<file path="src/rtl/mips_ctrl_pkg.sv">
// Shared opcode, ALU-operation and control-bundle definitions for the MIPS32 ID stage.
package mips_ctrl_pkg;

    localparam logic [5:0] OP_RTYPE = 6'b000000;
    localparam logic [5:0] OP_LW    = 6'b100011;
    localparam logic [5:0] OP_SW    = 6'b101011;
    localparam logic [5:0] OP_BEQ   = 6'b000100;
    localparam logic [5:0] OP_ADDI  = 6'b001000;
    localparam logic [5:0] OP_J     = 6'b000010;

    localparam logic [1:0] ALU_ADD   = 2'b00;
    localparam logic [1:0] ALU_SUB   = 2'b01;
    localparam logic [1:0] ALU_FUNCT = 2'b10;

    typedef enum logic {
        RUN   = 1'b0,
        STALL = 1'b1
    } state_t;

    // Selects what the ID/EX register does on the next edge.
    typedef enum logic [1:0] {
        EX_HOLD   = 2'd0,
        EX_BUBBLE = 2'd1,
        EX_LOAD   = 2'd2
    } ex_op_t;

    typedef struct packed {
        logic       regwrite;
        logic       memtoreg;
        logic       branch;
        logic       memread;
        logic       memwrite;
        logic       regdst;
        logic       alusrc;
        logic       jump;
        logic [1:0] aluop;
    } ctrl_t;

    localparam ctrl_t CTRL_NONE = '0;

endpackage

</file>
<file path="src/rtl/id_decode.sv">
// Combinational opcode decoder: control bundle, illegal flag and operand-use flags.
module id_decode
    import mips_ctrl_pkg::*;
#(
    parameter bit EN_ADDI = 1'b1,
    parameter bit EN_JUMP = 1'b1
) (
    input  logic [5:0] opcode,
    output ctrl_t      ctrl,
    output logic       illegal,
    output logic       uses_rs,
    output logic       uses_rt
);

    always_comb begin
        ctrl    = CTRL_NONE;
        illegal = 1'b0;
        uses_rs = 1'b0;
        uses_rt = 1'b0;
        case (opcode)
            OP_RTYPE: begin
                ctrl.regdst   = 1'b1;
                ctrl.regwrite = 1'b1;
                ctrl.aluop    = ALU_FUNCT;
                uses_rs       = 1'b1;
                uses_rt       = 1'b1;
            end
            OP_LW: begin
                ctrl.alusrc   = 1'b1;
                ctrl.memread  = 1'b1;
                ctrl.regwrite = 1'b1;
                ctrl.memtoreg = 1'b1;
                ctrl.aluop    = ALU_ADD;
                uses_rs       = 1'b1;
            end
            OP_SW: begin
                ctrl.alusrc   = 1'b1;
                ctrl.memwrite = 1'b1;
                ctrl.aluop    = ALU_ADD;
                uses_rs       = 1'b1;
                uses_rt       = 1'b1;
            end
            OP_BEQ: begin
                ctrl.branch = 1'b1;
                ctrl.aluop  = ALU_SUB;
                uses_rs     = 1'b1;
                uses_rt     = 1'b1;
            end
            OP_ADDI: begin
                if (EN_ADDI) begin
                    ctrl.alusrc   = 1'b1;
                    ctrl.regwrite = 1'b1;
                    ctrl.aluop    = ALU_ADD;
                    uses_rs       = 1'b1;
                end else begin
                    illegal = 1'b1;
                end
            end
            OP_J: begin
                if (EN_JUMP) begin
                    ctrl.jump = 1'b1;
                end else begin
                    illegal = 1'b1;
                end
            end
            default: illegal = 1'b1;
        endcase
    end

endmodule

</file>
<file path="src/rtl/id_hazard_control.sv">
// ID-stage control: decode into the ID/EX register, load-use stall FSM,
// branch/jump flush and external freeze handling.
module id_hazard_control
    import mips_ctrl_pkg::*;
#(
    parameter int unsigned ALUOP_W      = 2,
    parameter bit          EN_ADDI      = 1'b1,
    parameter bit          EN_JUMP      = 1'b1,
    parameter int unsigned STALL_CYCLES = 1
) (
    input  logic               clk,
    input  logic               rst_n,
    input  logic [31:0]        instr_id,
    input  logic               valid_id,
    input  logic               flush_ex,
    input  logic               stall_in,
    output logic               pc_write,
    output logic               ifid_write,
    output logic               ifid_flush,
    output logic               regwrite_ex,
    output logic               memtoreg_ex,
    output logic               branch_ex,
    output logic               memread_ex,
    output logic               memwrite_ex,
    output logic               regdst_ex,
    output logic               alusrc_ex,
    output logic               jump_ex,
    output logic [ALUOP_W-1:0] aluop_ex,
    output logic [4:0]         rs_ex,
    output logic [4:0]         rt_ex,
    output logic [4:0]         rd_ex,
    output logic               valid_ex,
    output logic               illegal_ex
);

    localparam logic [1:0] CNT_INIT = 2'(STALL_CYCLES - 1);

    state_t     state, state_n;
    logic [1:0] cnt, cnt_n;
    ex_op_t     ex_op;

    ctrl_t      dec_ctrl;
    logic       dec_illegal, uses_rs, uses_rt;
    ctrl_t      ctrl_q;
    logic       valid_q, illegal_q;
    logic [4:0] rs_q, rt_q, rd_q;

    logic [4:0] rs_id, rt_id, rd_id;
    logic       is_nop, hazard;

    assign rs_id  = instr_id[25:21];
    assign rt_id  = instr_id[20:16];
    assign rd_id  = instr_id[15:11];
    assign is_nop = (instr_id == 32'd0);

    id_decode #(
        .EN_ADDI (EN_ADDI),
        .EN_JUMP (EN_JUMP)
    ) u_decode (
        .opcode  (instr_id[31:26]),
        .ctrl    (dec_ctrl),
        .illegal (dec_illegal),
        .uses_rs (uses_rs),
        .uses_rt (uses_rt)
    );

    // A load in EX whose destination feeds the ID instruction; $0 never hazards.
    assign hazard = (state == RUN) && valid_q && ctrl_q.memread && (rt_q != 5'd0) &&
                    valid_id && ((uses_rs && (rs_id == rt_q)) || (uses_rt && (rt_id == rt_q)));

    always_comb begin
        state_n    = state;
        cnt_n      = cnt;
        pc_write   = 1'b1;
        ifid_write = 1'b1;
        ifid_flush = 1'b0;
        ex_op      = EX_LOAD;
        if (stall_in) begin
            pc_write   = 1'b0;
            ifid_write = 1'b0;
            ex_op      = EX_HOLD;
        end else if (flush_ex) begin
            ifid_flush = 1'b1;
            ex_op      = EX_BUBBLE;
            state_n    = RUN;
            cnt_n      = 2'd0;
        end else if (state == STALL) begin
            pc_write   = 1'b0;
            ifid_write = 1'b0;
            ex_op      = EX_BUBBLE;
            if (cnt == 2'd1) begin
                state_n = RUN;
                cnt_n   = 2'd0;
            end else begin
                cnt_n = cnt - 2'd1;
            end
        end else if (hazard) begin
            pc_write   = 1'b0;
            ifid_write = 1'b0;
            ex_op      = EX_BUBBLE;
            if (STALL_CYCLES > 1) begin
                state_n = STALL;
                cnt_n   = CNT_INIT;
            end
        end else if (!valid_id) begin
            ex_op = EX_BUBBLE;
        end
    end

    always_ff @(posedge clk or negedge rst_n) begin
        if (!rst_n) begin
            state     <= RUN;
            cnt       <= 2'd0;
            ctrl_q    <= CTRL_NONE;
            valid_q   <= 1'b0;
            illegal_q <= 1'b0;
            rs_q      <= 5'd0;
            rt_q      <= 5'd0;
            rd_q      <= 5'd0;
        end else begin
            state <= state_n;
            cnt   <= cnt_n;
            case (ex_op)
                EX_BUBBLE: begin
                    ctrl_q    <= CTRL_NONE;
                    valid_q   <= 1'b0;
                    illegal_q <= 1'b0;
                    rs_q      <= 5'd0;
                    rt_q      <= 5'd0;
                    rd_q      <= 5'd0;
                end
                EX_LOAD: begin
                    // The all-zero word decodes as RTYPE, so NOP overrides the bundle.
                    ctrl_q    <= is_nop ? CTRL_NONE : dec_ctrl;
                    valid_q   <= 1'b1;
                    illegal_q <= dec_illegal & ~is_nop;
                    rs_q      <= rs_id;
                    rt_q      <= rt_id;
                    rd_q      <= rd_id;
                end
                default: ;
            endcase
        end
    end

    assign regwrite_ex = ctrl_q.regwrite;
    assign memtoreg_ex = ctrl_q.memtoreg;
    assign branch_ex   = ctrl_q.branch;
    assign memread_ex  = ctrl_q.memread;
    assign memwrite_ex = ctrl_q.memwrite;
    assign regdst_ex   = ctrl_q.regdst;
    assign alusrc_ex   = ctrl_q.alusrc;
    assign jump_ex     = ctrl_q.jump;
    assign aluop_ex    = ALUOP_W'(ctrl_q.aluop);
    assign rs_ex       = rs_q;
    assign rt_ex       = rt_q;
    assign rd_ex       = rd_q;
    assign valid_ex    = valid_q;
    assign illegal_ex  = illegal_q;

endmodule

</file>
<file path="config.mk">
export PLATFORM = ihp-sg13g2
export DESIGN_NAME = id_hazard_control
export DESIGN_NICKNAME = d
export VERILOG_FILES = /design/src/rtl/mips_ctrl_pkg.sv /design/src/rtl/id_decode.sv /design/src/rtl/id_hazard_control.sv
export SDC_FILE = /design/constraint.sdc
export NUM_CORES = 1
export LEC_CHECK = 0
export ABC_AREA = 1
export BUFFER_PORTS_ARGS = -buffer_cell sg13g2_buf_1
export CAP_MARGIN = 30
export CORE_MARGIN = 25
export CORE_UTILIZATION = 50
export CTS_CLUSTER_SIZE = 4
export DETAILED_ROUTE_END_ITERATION = 8
export GPL_ROUTABILITY_DRIVEN = 0
export PLACE_DENSITY = 0.81
export SYNTH_ARGS = -nofsm -noshare
export SYNTH_HDL_FRONTEND = slang
export SYNTH_SLANG_ARGS = --single-unit
export TNS_END_PERCENT = 30
</file>
<file path="constraint.sdc">
create_clock -name clk -period 1.2 [get_ports clk]
set_clock_uncertainty 0.05 [all_clocks]
set_input_delay 0.06 -clock clk [delete_from_list [all_inputs] [get_ports clk]]
set_output_delay 0.06 -clock clk [all_outputs]
set_load 0.03 [all_outputs]
</file>
==> impl_metrics.env, run 1 <==
export IMPL_outcome="finished, violations left"
export IMPL_failed_checks="setup timing"
export IMPL_place_detailed_hpwl_mm=5.53
export IMPL_net_switching_power_w=0.000370
export IMPL_grt_pass1_wl_mm=10.4
export IMPL_wl_metal2_mm=3.69
export IMPL_yosysTopAreaCellShare_pct=45.7
export IMPL_die_x_um=126
export IMPL_port_buffers=66
export IMPL_power_combinational_fraction_pct=13.4
export IMPL_via_count=1578
export IMPL_grt_setup_unrepaired="yes"
export IMPL_worstSetupPathType="reg2out"
export IMPL_cts_buffers=5
export IMPL_tightestPinTransition_ps=253
export IMPL_drt_first_pass_iters=4
export IMPL_slowest_stage="sg13g2_dfrbpq_2"
export IMPL_power_density_nw_per_um2=515
export IMPL_number_of_nets_produced_by_synthesis=242
export IMPL_setup_slack_ps=-12.4
export IMPL_cts_path_max_buffers=2
export IMPL_htreeDepth=2
export IMPL_grt_antenna_before_repair=0
export IMPL_clkTransAtPathRegs_ps=50
export IMPL_netlist_top_cell_by_area="sg13g2_dfrbpq_1"
export IMPL_hold_viol_final=0
export IMPL_post_route_cells_drive_above_1_share_pct=14.0
export IMPL_coreArea_um2=5410
export IMPL_finalWirelength_mm=6.82
export IMPL_finalCritPeriodShare_pct=101
export IMPL_place_inst=273
export IMPL_tritoncts="built"
export IMPL_first_global_vias=1623
export IMPL_timing_slew_headroom_pct=89.9
export IMPL_num_tap_cells=0
export IMPL_seqPwrFrac_pct=67.1
export IMPL_dieArea_um2=15900
export IMPL_tns_ps=-28.1
export IMPL_p_int_w=0.00156
export IMPL_post_place_ws_ps=40.5
export IMPL_timing_final_setup_violations=3
export IMPL_fmax_mhz=825
export IMPL_antenna_cells=0
export IMPL_synth_main_ff_cell="sg13g2_dfrbpq_1"
export IMPL_crit_buf_inv=1
export IMPL_layout_cells_non_filler=299
export IMPL_final_net_count=335
export IMPL_clock_sinks=27
export IMPL_post_route_worst_hold_slack_ps=12.2
export IMPL_avgRoutedWirePerCell_um=22.8
export IMPL_core_rowCount=19
export IMPL_num_io_pins=67
export IMPL_utilization_pct=69.4
export IMPL_viasPerCell=5.28
export IMPL_count_of_unresolved_drc_violations_after_routing=0
export IMPL_worstPathCellList="xor2_1 > nor2_1 > nor2b_1 > nand2_1 > nand2_2 > nand2_2 > nand3_1 > nand2b_2 > buf_8"
export IMPL_irDropWorstVdd_mv=5.10
export IMPL_synthTopCellsByArea="sg13g2_dfrbpq_1 (46%), sg13g2_nand2_1 (15%), sg13g2_nand3_1 (8.5%)"
export IMPL_drtIter0Drc=76
export IMPL_insertion_delay_ps=200
export IMPL_power_static_leakage_nw=124
export IMPL_initial_utilization_pct=53.4
export IMPL_areaGrowthSynthToFinish_pct=29.9
export IMPL_drv_fanout=0
export IMPL_largest_net_degree_at_the_start_of_global_routing=9
export IMPL_clock_period_minus_worst_slack_ps=1210
export IMPL_endpoint_kind="output pin"
export IMPL_globalRouteTotalUtil_pct=5.88
export IMPL_timing_hold_worst_class="in2reg"
export IMPL_crit_path_start_kind="flip-flop"
export IMPL_ys_warn_count=1
export IMPL_yosysMostFrequentCell="sg13g2_nand2_1"
export IMPL_netlist_top_cells_count="sg13g2_nand2_1 (61), sg13g2_dfrbpq_1 (27), sg13g2_nand3_1 (27), sg13g2_nor2_1 (25), sg13g2_inv_1 (8)"
export IMPL_synth_area_um2=2890
export IMPL_cp_arrival_ps=1100
export IMPL_post_synth_cell_area_avg_um2=14.1
export IMPL_ctsRootBufferMaster="sg13g2_buf_4"
export IMPL_crit_path_max_fanout=5
export IMPL_switching_share_of_power_pct=19.2
export IMPL_timing_final_max_slew_violations=0
export IMPL_route_metal4_wl_um=184
export IMPL_worstPathRequired_ps=1090
export IMPL_grt_overflow=0
export IMPL_seq_area_frac_synth_pct=45.7
export IMPL_cells_after_synthesis=205
export IMPL_crit_path_max_incr_delay_ps=210
export IMPL_critPathMostFrequentCell="sg13g2_nand2_2"
export IMPL_ys_types=26
export IMPL_final_antenna_net_count=0
export IMPL_die_h_um=126
export IMPL_metal3_wirelength_mm=2.95
export IMPL_synth_seq_cells=27
export IMPL_pwr_share_clk_pct=19.4
export IMPL_cp_top_family="simple AND/OR/NAND/NOR gates"
export IMPL_cap_violations=0
-- registers in the layout (all words and copies together) (netlist names), 2 cells and up --
register	cells
aluop_ex	2
rs_ex	5
rt_ex	5
rd_ex	5
cnt	2
-- logic make-up (layout without fill, tap and decap cells) --
family / count (synthesis) / in the layout / synth area share, %
simple gates: 141 / 141 / 40.7
flops: 27 / 27 / 45.7
buf+inv: 21 / 115 / 6.78
xor+xnor: 8 / 8 / 4.02
compound gates: 7 / 7 / 2.20
mux: 1 / 1 / 0.627
-- worst paths after layout --
path,startpoint,depth (start not counted),slack (ps),endpoint
max,rt_ex[3],9,-10,ifid_write
min,instr_id[23],3,10,rs_ex[2]
max reg2reg,rt_ex[3],11,0,memwrite_ex
min reg2reg,jump_ex,2,250,jump_ex
max in group asynchronous,rst_n,2,650,rd_ex[3]
min in group asynchronous,rst_n,1,150,memtoreg_ex
-- final cells by class --
| cell class | count | area, µm² |
|---|---|---|
| Timing Repair Buffer | 97 | 878 |
| Clock inverter | 1 | 5.44 |
| Multi-Input combinational cell | 157 | 1390 |
| Inverter | 10 | 58.1 |
| Clock buffer | 7 | 87.1 |
| Sequential cell | 27 | 1330 |
| Fill cell | 276 | 1660 |
-- worst register-to-register path: stages, from the launching register on --
cell and delay [ps]:
sg13g2_dfrbpq_2 210, sg13g2_xor2_1 100, sg13g2_nor2_1 70, sg13g2_nor2b_1 110, sg13g2_nand2_1 80, sg13g2_nand2_2 40, sg13g2_nand2_2 50, sg13g2_buf_1 90
sg13g2_buf_8 80, sg13g2_buf_2 90, sg13g2_nand3b_1 50, sg13g2_nand2_1 60
-- cells in the final DEF (no fill, tap or decap), drive strengths merged --
cell type    instances
nand2b               1
nand2               68
nor3                 6
dlygate4sd3          7
nor2                28
mux2                 1
o21ai                3
xor2                 3
and3                 1
dfrbpq              27
nor2b                4
nand4                3
and2                 1
nand3b               2
buf                 97
xnor2                5
a21oi                4
nand3               27
inv                 11
-- power groups by stage --
stage / logic [W] / registers (W) / clock network (W)
final: 0.000259 / 0.00130 / 0.000376
after global routing: 0.000287 / 0.00130 / 0.000402
after CTS: 0.000245 / 0.00130 / 0.000377
after detailed placement: 0.000226 / 0.00132 / 0
after global placement: 0.000223 / 0.00132 / 0
after floorplan: 0.000104 / 0.00135 / 0
-- layer usage --
layer | vias to the layer above | global-route usage (%) | part of all wire [%]
Metal1 | 863 | - | -
Metal2 | 688 | 15.2 | 54
Metal3 | 27 | 9.02 | 43
Metal4 | 0 | 0 | 2.7
Metal5 | - | 0 | 0
-- per-stage QoR --
stage | total power, W | cell area [µm²]
floorplan | 0.00145 | 2920
global placement | 0.00154 | 3370
detailed placement | 0.00154 | 3370
CTS | 0.00192 | 3600
global route | 0.00199 | 3760
finish | 0.00193 | 3760
-- repair_timing --
item,4_1_cts,5_1_grt
pin swaps,0,4
hold buffers,7,0
setup buffers,2,9
gates resized for setup,5,14
cloned,0,0
setup endpoints to repair,2,26
hold endpoints to repair,7,0
Note: power is estimated with default switching activity, not from simulation.
==> inputs of run 2 (changes only) <==
--- a/config.mk
+++ b/config.mk
@@ -9,12 +9,13 @@
 export BUFFER_PORTS_ARGS = -buffer_cell sg13g2_buf_1
 export CAP_MARGIN = 30
 export CORE_MARGIN = 25
-export CORE_UTILIZATION = 50
+export CORE_UTILIZATION = 52
 export CTS_CLUSTER_SIZE = 4
 export DETAILED_ROUTE_END_ITERATION = 8
 export GPL_ROUTABILITY_DRIVEN = 0
 export PLACE_DENSITY = 0.81
 export SYNTH_ARGS = -nofsm -noshare
 export SYNTH_HDL_FRONTEND = slang
+export SYNTH_HIERARCHICAL = 1
 export SYNTH_SLANG_ARGS = --single-unit
 export TNS_END_PERCENT = 30
==> run 2 against run 1 <==
Against the previous run:
- the run still ends with setup timing unresolved
- largest power group unchanged
- non-clock buffer count rose by 20
- hold slack got worse by 1.6 ps
- area after synthesis grew 15%
- via count up 24%
==> impl_metrics.env, run 2 <==
export IMPL_crit_start="rt_ex[2]"
export IMPL_finalCritPeriodShare_pct=101
export IMPL_port_buffers=66
export IMPL_route_metal4_wl_um=278
export IMPL_power_density_nw_per_um2=518
export IMPL_worstHoldPathCells=3
export IMPL_synth_main_ff_cell="sg13g2_dfrbpq_1"
export IMPL_first_global_vias=2018
export IMPL_yosysMostFrequentCell="sg13g2_nand2_1"
export IMPL_min_delay_worst_endpoint="rt_ex[2]"
export IMPL_layout_cells_most_common_list="sg13g2_buf_1 (99), sg13g2_nand2_1 (79), sg13g2_nand4_1 (27)"
export IMPL_clock_sinks=30
export IMPL_tightestPinTransition_ps=230
export IMPL_hold_viol_final=0
export IMPL_synth_area_um2=3330
export IMPL_antenna_cells=0
export IMPL_timing_hold_worst_class="in2reg"
export IMPL_num_tap_cells=0
export IMPL_core_rowCount=20
export IMPL_number_of_nets_produced_by_synthesis=294
export IMPL_drtIter0Drc=86
export IMPL_avgRoutedWirePerCell_um=22.4
export IMPL_clock_period_minus_worst_slack_ps=1210
export IMPL_dr_max_layer_used="Metal4"
export IMPL_crit_path_start_kind="flip-flop"
export IMPL_post_synth_cell_area_avg_um2=13.0
export IMPL_final_antenna_net_count=0
export IMPL_layout_filler_cells=307
export IMPL_ys_types=20
export IMPL_grt_setup_unrepaired="yes"
export IMPL_post_route_cells_drive_above_1_share_pct=14.7
export IMPL_num_io_pins=67
export IMPL_seq_area_frac_synth_pct=44.1
export IMPL_ys_warn_count=4
export IMPL_largest_net_degree_at_the_start_of_global_routing=9
export IMPL_endpoint_kind="output pin"
export IMPL_cts_buffers=9
export IMPL_dieArea_um2=16900
export IMPL_die_h_um=130
export IMPL_regToRegSetupSlack_ps=0
export IMPL_insertion_delay_ps=220
export IMPL_tns_ps=-21.5
export IMPL_drt_first_pass_iters=4
export IMPL_cap_violations=0
export IMPL_via_count=1963
export IMPL_clkTransAtPathRegs_ps=40
export IMPL_synthTopCellsByArea="sg13g2_dfrbpq_1 (44%), sg13g2_nand2_1 (19%), sg13g2_nand4_1 (8.8%)"
export IMPL_drv_fanout=0
export IMPL_power_w=0.00232
export IMPL_wl_metal2_mm=4.70
export IMPL_netlist_top_cell_by_area="sg13g2_dfrbpq_1"
export IMPL_crit_path_max_fanout=7
export IMPL_place_detailed_hpwl_mm=6.44
export IMPL_worstSetupPathType="reg2out"
export IMPL_htreeDepth=3
export IMPL_setup_slack_ps=-11.7
export IMPL_synth_seq_cells=30
export IMPL_yosysTopAreaCellShare_pct=44.1
export IMPL_areaGrowthSynthToFinish_pct=34.3
export IMPL_power_static_leakage_nw=115
export IMPL_worstPathRequired_ps=1090
export IMPL_fmax_mhz=825
export IMPL_die_x_um=130
export IMPL_timing_final_setup_violations=2
export IMPL_timing_final_max_slew_violations=0
export IMPL_failed_checks="setup timing"
export IMPL_finalWirelength_mm=8.39
export IMPL_cells_after_synthesis=257
export IMPL_globalRouteTotalUtil_pct=6.92
export IMPL_timing_slew_headroom_pct=90.8
export IMPL_outcome="finished, violations left"
export IMPL_layout_cells_most_common="sg13g2_buf_1"
export IMPL_initial_utilization_pct=55.6
export IMPL_ff2ff_path_depth=10
export IMPL_ctsRootBufferMaster="sg13g2_buf_4"
export IMPL_viasPerCell=5.23
export IMPL_cp_arrival_ps=1100
export IMPL_metal3_wirelength_mm=3.42
export IMPL_utilization_pct=74.7
export IMPL_irDropWorstVdd_mv=6.77
export IMPL_coreArea_um2=5990
export IMPL_grt_antenna_before_repair=0
export IMPL_netlist_top_cells_count="sg13g2_nand2_1 (88), sg13g2_nor2_1 (31), sg13g2_dfrbpq_1 (30), sg13g2_nand4_1 (27), sg13g2_inv_1 (17)"
export IMPL_grt_pass1_wl_mm=13.1
export IMPL_cts_path_max_buffers=2
export IMPL_count_of_unresolved_drc_violations_after_routing=0
export IMPL_tritoncts="built"
export IMPL_grt_overflow=0
export IMPL_worstReg2RegStart="rt_ex[2]"
export IMPL_end_of_the_worst_register_to_register_path="rd_ex[1]"
export IMPL_min_from="instr_id[18]"
export IMPL_final_net_count=407
-- run 2: cell count changes after synthesis, sizes merged, moves of 8 or more --
cell / previous run / this run
nor2: 28 / 36
nor2b: 4 / 13
nand4: 3 / 27
nand2: 68 / 90
inv: 10 / 19
nand3: 27 / 5
-- run 2: metal layers --
layer	track usage [%]	vias to the layer above
Metal1	-	1075
Metal5	0	-
Metal4	0	0
Metal3	9.95	59
Metal2	18.8	829
-- run 2: per-stage QoR --
step	setup slack [ps]	instances	cell area, µm²	hold WS [ps]
finish	-11.7	375	4470	10.5
global route	-129	375	4470	12.4
CTS	-18.1	373	4410	5.40
detailed placement	-78.3	343	3970	196
global placement	-33.0	343	3970	191
floorplan	-13.8	257	3380	107
-- run 2: how the worst max path moves through the flow --
stage                 endpoint  slack [ps]  depth (start not counted)
CTS                 ifid_write         -20                          9
global placement     regdst_ex         -30                         16
detailed placement     jump_ex         -80                         13
finish                pc_write         -10                          8
floorplan             pc_write         -10                         12
global route          pc_write        -130                          9
-- run 2: cell families (layout without fill, tap and decap cells) --
logic type / Yosys count / count (layout) / share of synthesized area, %
xor+xnor: 3 / 3 / 1.31
mux: 1 / 1 / 0.545
simple gates: 180 / 180 / 44.4
buf+inv: 34 / 152 / 7.03
flops: 30 / 30 / 44.1
compound gates: 9 / 9 / 2.56
-- run 2: report_power, final --
group | switching (W) | total (W) | internal [W]
logic | 0.000172 | 0.000292 | 0.000120
registers | 0.0000228 | 0.00143 | 0.00141
clock network | 0.000265 | 0.000590 | 0.000326
-- run 2: area by class of cell --
| class | count | area (µm²) | share of cell area, % |
|---|---|---|---|
| multi-input combinational | 193 | 1680 | 37.6 |
| sequential | 30 | 1480 | 33.1 |
| timing repair buffer | 117 | 1020 | 22.8 |
| clock buffer | 14 | 167 | 3.73 |
| inverter | 19 | 116 | 2.60 |
| clock inverter | 2 | 10.9 | 0.243 |
-- run 2: critical path, cell delays in order (launching register included) --
cell and delay (ps):
sg13g2_dfrbpq_2 220, sg13g2_buf_1 90, sg13g2_nor2_1 50, sg13g2_nor2_2 60, sg13g2_nand3_1 90, sg13g2_nand2_1 70, sg13g2_nand2_2 60, sg13g2_a21o_2 160
sg13g2_buf_8 90
-- run 2: timing repair --
action | 4_1_cts | 5_1_grt
endpoints found under the setup margin | 2 | 27
pin swaps | 10 | 2
hold buffers | 10 | 0
gates resized for setup | 16 | 13
setup buffers | 4 | 2
hold endpoints to repair | 10 | 0
==> inputs of run 3 (changes only) <==
--- a/config.mk
+++ b/config.mk
@@ -8,12 +8,14 @@
 export ABC_AREA = 1
 export BUFFER_PORTS_ARGS = -buffer_cell sg13g2_buf_1
 export CAP_MARGIN = 30
+export CORE_ASPECT_RATIO = 1.25
 export CORE_MARGIN = 25
 export CORE_UTILIZATION = 52
 export CTS_CLUSTER_SIZE = 4
 export DETAILED_ROUTE_END_ITERATION = 8
 export GPL_ROUTABILITY_DRIVEN = 0
 export PLACE_DENSITY = 0.81
+export RECOVER_POWER = 100
 export SYNTH_ARGS = -nofsm -noshare
 export SYNTH_HDL_FRONTEND = slang
 export SYNTH_HIERARCHICAL = 1
==> run 3 against run 2 <==
Against the previous run:
- the flow still finishes with violations (setup timing)
- critical path depth increased by 1
- die area increased by 0.30%
- hold slack improved by 6.6 ps
- non-clock buffer count increased by 11
- sequential power about the same
- wire length increased by 4.0%
- maximum frequency increased by 0.76%
- combinational power increased by 4%
- final cell count increased by 2.9%
- power about the same
- largest cell class unchanged
- highest routed layer is now Metal5
==> impl_metrics.env, run 3 (synthesis results as in run 2) <==
export IMPL_outcome="finished, violations left"
export IMPL_failed_checks="setup timing"
export IMPL_ctsRootBufferMaster="sg13g2_buf_4"
export IMPL_power_density_nw_per_um2=507
export IMPL_finalWirelength_mm=8.72
export IMPL_coreArea_um2=6180
export IMPL_worstSetupPathType="reg2out"
export IMPL_drv_fanout=0
export IMPL_viasPerCell=5.40
export IMPL_core_rowCount=23
export IMPL_htreeDepth=3
export IMPL_areaGrowthSynthToFinish_pct=37.3
export IMPL_grt_pass1_wl_mm=13.2
export IMPL_fmax_mhz=832
export IMPL_place_detailed_hpwl_mm=6.59
export IMPL_crit_path_start_kind="flip-flop"
export IMPL_dieArea_um2=17000
export IMPL_final_antenna_net_count=0
export IMPL_first_global_vias=2107
export IMPL_largest_net_degree_at_the_start_of_global_routing=9
export IMPL_layout_cells_most_common_list="sg13g2_buf_1 (113), sg13g2_nand2_1 (73), sg13g2_nand4_1 (27)"
export IMPL_insertion_delay_ps=220
export IMPL_globalRouteTotalUtil_pct=7.12
export IMPL_tightestPinTransition_ps=242
export IMPL_cp_top_family="simple AND/OR/NAND/NOR gates"
export IMPL_avgRoutedWirePerCell_um=22.6
export IMPL_clock_period_minus_worst_slack_ps=1200
export IMPL_tritoncts="built"
export IMPL_timing_final_setup_violations=2
export IMPL_via_count=2084
export IMPL_slowest_stage="sg13g2_dfrbpq_2"
export IMPL_cp_arrival_ps=1090
export IMPL_drtIter0Drc=144
export IMPL_grt_setup_unrepaired="yes"
export IMPL_crit_path_max_fanout=5
export IMPL_endpoint_kind="output pin"
export IMPL_power_w=0.00232
export IMPL_crit_buf_inv=2
export IMPL_irDropWorstVdd_mv=5.12
export IMPL_clkTransAtPathRegs_ps=40
export IMPL_power_static_leakage_nw=122
export IMPL_worstPathRequired_ps=1090
export IMPL_initial_utilization_pct=53.9
export IMPL_die_h_um=139
export IMPL_layout_cells_most_common="sg13g2_buf_1"
export IMPL_antenna_cells=0
export IMPL_layout_cells_non_filler=386
export IMPL_grt_overflow=0
export IMPL_finalCritPeriodShare_pct=100
export IMPL_clock_sinks=30
export IMPL_place_inst=347
export IMPL_num_tap_cells=0
export IMPL_worstPathCellList="inv_2 > nand2_2 > nand2_2 > nor2_2 > nand3_1 > nand2_1 > nand2_2 > a21o_2 > buf_8"
export IMPL_timing_final_max_slew_violations=0
export IMPL_tns_ps=-5.11
export IMPL_utilization_pct=74.0
export IMPL_drt_first_pass_iters=4
export IMPL_timing_hold_worst_class="in2reg"
export IMPL_critPathMostFrequentCell="sg13g2_nand2_2"
export IMPL_final_net_count=418
export IMPL_hold_viol_final=0
export IMPL_cts_buffers=9
export IMPL_die_x_um=122
export IMPL_layout_filler_cells=321
export IMPL_post_route_cells_drive_above_1_share_pct=17.4
export IMPL_cap_violations=0
export IMPL_cts_path_max_buffers=2
export IMPL_num_io_pins=67
export IMPL_timing_slew_headroom_pct=90.3
export IMPL_grt_antenna_before_repair=0
export IMPL_setup_slack_ps=-2.62
export IMPL_port_buffers=66
export IMPL_post_route_worst_hold_slack_ps=17.1
export IMPL_crit_path_max_incr_delay_ps=210
export IMPL_count_of_unresolved_drc_violations_after_routing=0
==> run 3: cell types whose count changed in the layout (fill, tap and decap cells not counted), moves of 2 or more <==
| cell | previous run | this run |
|---|---|---|
| sg13g2_nand2_1 | 79 | 73 |
| sg13g2_inv_2 | 4 | 7 |
| sg13g2_nor2_1 | 25 | 23 |
| sg13g2_nand2_2 | 11 | 17 |
| sg13g2_nor2_2 | 11 | 13 |
| sg13g2_inv_1 | 16 | 14 |
| sg13g2_buf_1 | 99 | 113 |
| sg13g2_dlygate4sd3_1 | 10 | 7 |
==> run 3: cell type report <==
| cell class | instances | area [µm²] | share of cell area (%) |
|---|---|---|---|
| repair buffers | 128 | 1080 | 23.5 |
| multi-input cells | 193 | 1720 | 37.7 |
| clock buffers | 14 | 167 | 3.65 |
| flip-flops and latches | 30 | 1480 | 32.4 |
| inverters | 19 | 116 | 2.54 |
| clock inverters | 2 | 10.9 | 0.238 |
==> run 3: metal layers <==
metal / global-route usage (%) / routed length (µm) / vias up
Metal1: - / - / 1098
Metal2: 19.3 / 4910 / 929
Metal3: 10.0 / 3440 / 55
Metal4: 0.0543 / 363 / 2
Metal5: 0 / 1 / -
==> run 3: worst min-delay path, stage by stage <==
cell            delay [ps]
sg13g2_buf_1            90
sg13g2_nand4_1          60
sg13g2_nand2_1          40
==> run 3: report_power, final <==
group / switching [W] / internal (W)
logic: 0.000182 / 0.000122
registers: 0.0000216 / 0.00141
clock network: 0.000255 / 0.000325
total: 0.000459 / 0.00186
==> run 3: path summary, 6_finish.rpt <==
kind	startpoint	slack, ps	endpoint	cells past startpoint
setup / recovery	rt_ex[3]	-3	ifid_write	9
hold / removal	instr_id[21]	20	rs_ex[0]	3
setup reg to reg	rt_ex[2]	40	rs_ex[2]	9
hold reg to reg	rs_ex[2]	240	rs_ex[2]	2
max in group asynchronous	rst_n	610	branch_ex	3
min in group asynchronous	rst_n	90	rs_ex[2]	1
==> run 3: repair_timing <==
item                                   CTS  global route
pin swaps                                6            12
endpoints found under the hold margin    7             0
hold buffers                             7             0
setup buffers                           16             2
gates cloned                             0             0
gates resized for setup                 15            28
setup endpoints to repair                2            28
==> run 3: metrics by stage <==
step | area [µm²] | worst slack, ps
finish | 4570 | -2.62
global route | 4570 | -84.4
CTS | 4470 | 1.51
floorplan | 3380 | -13.8
global placement | 4000 | -18.6
detailed placement | 4000 | -110
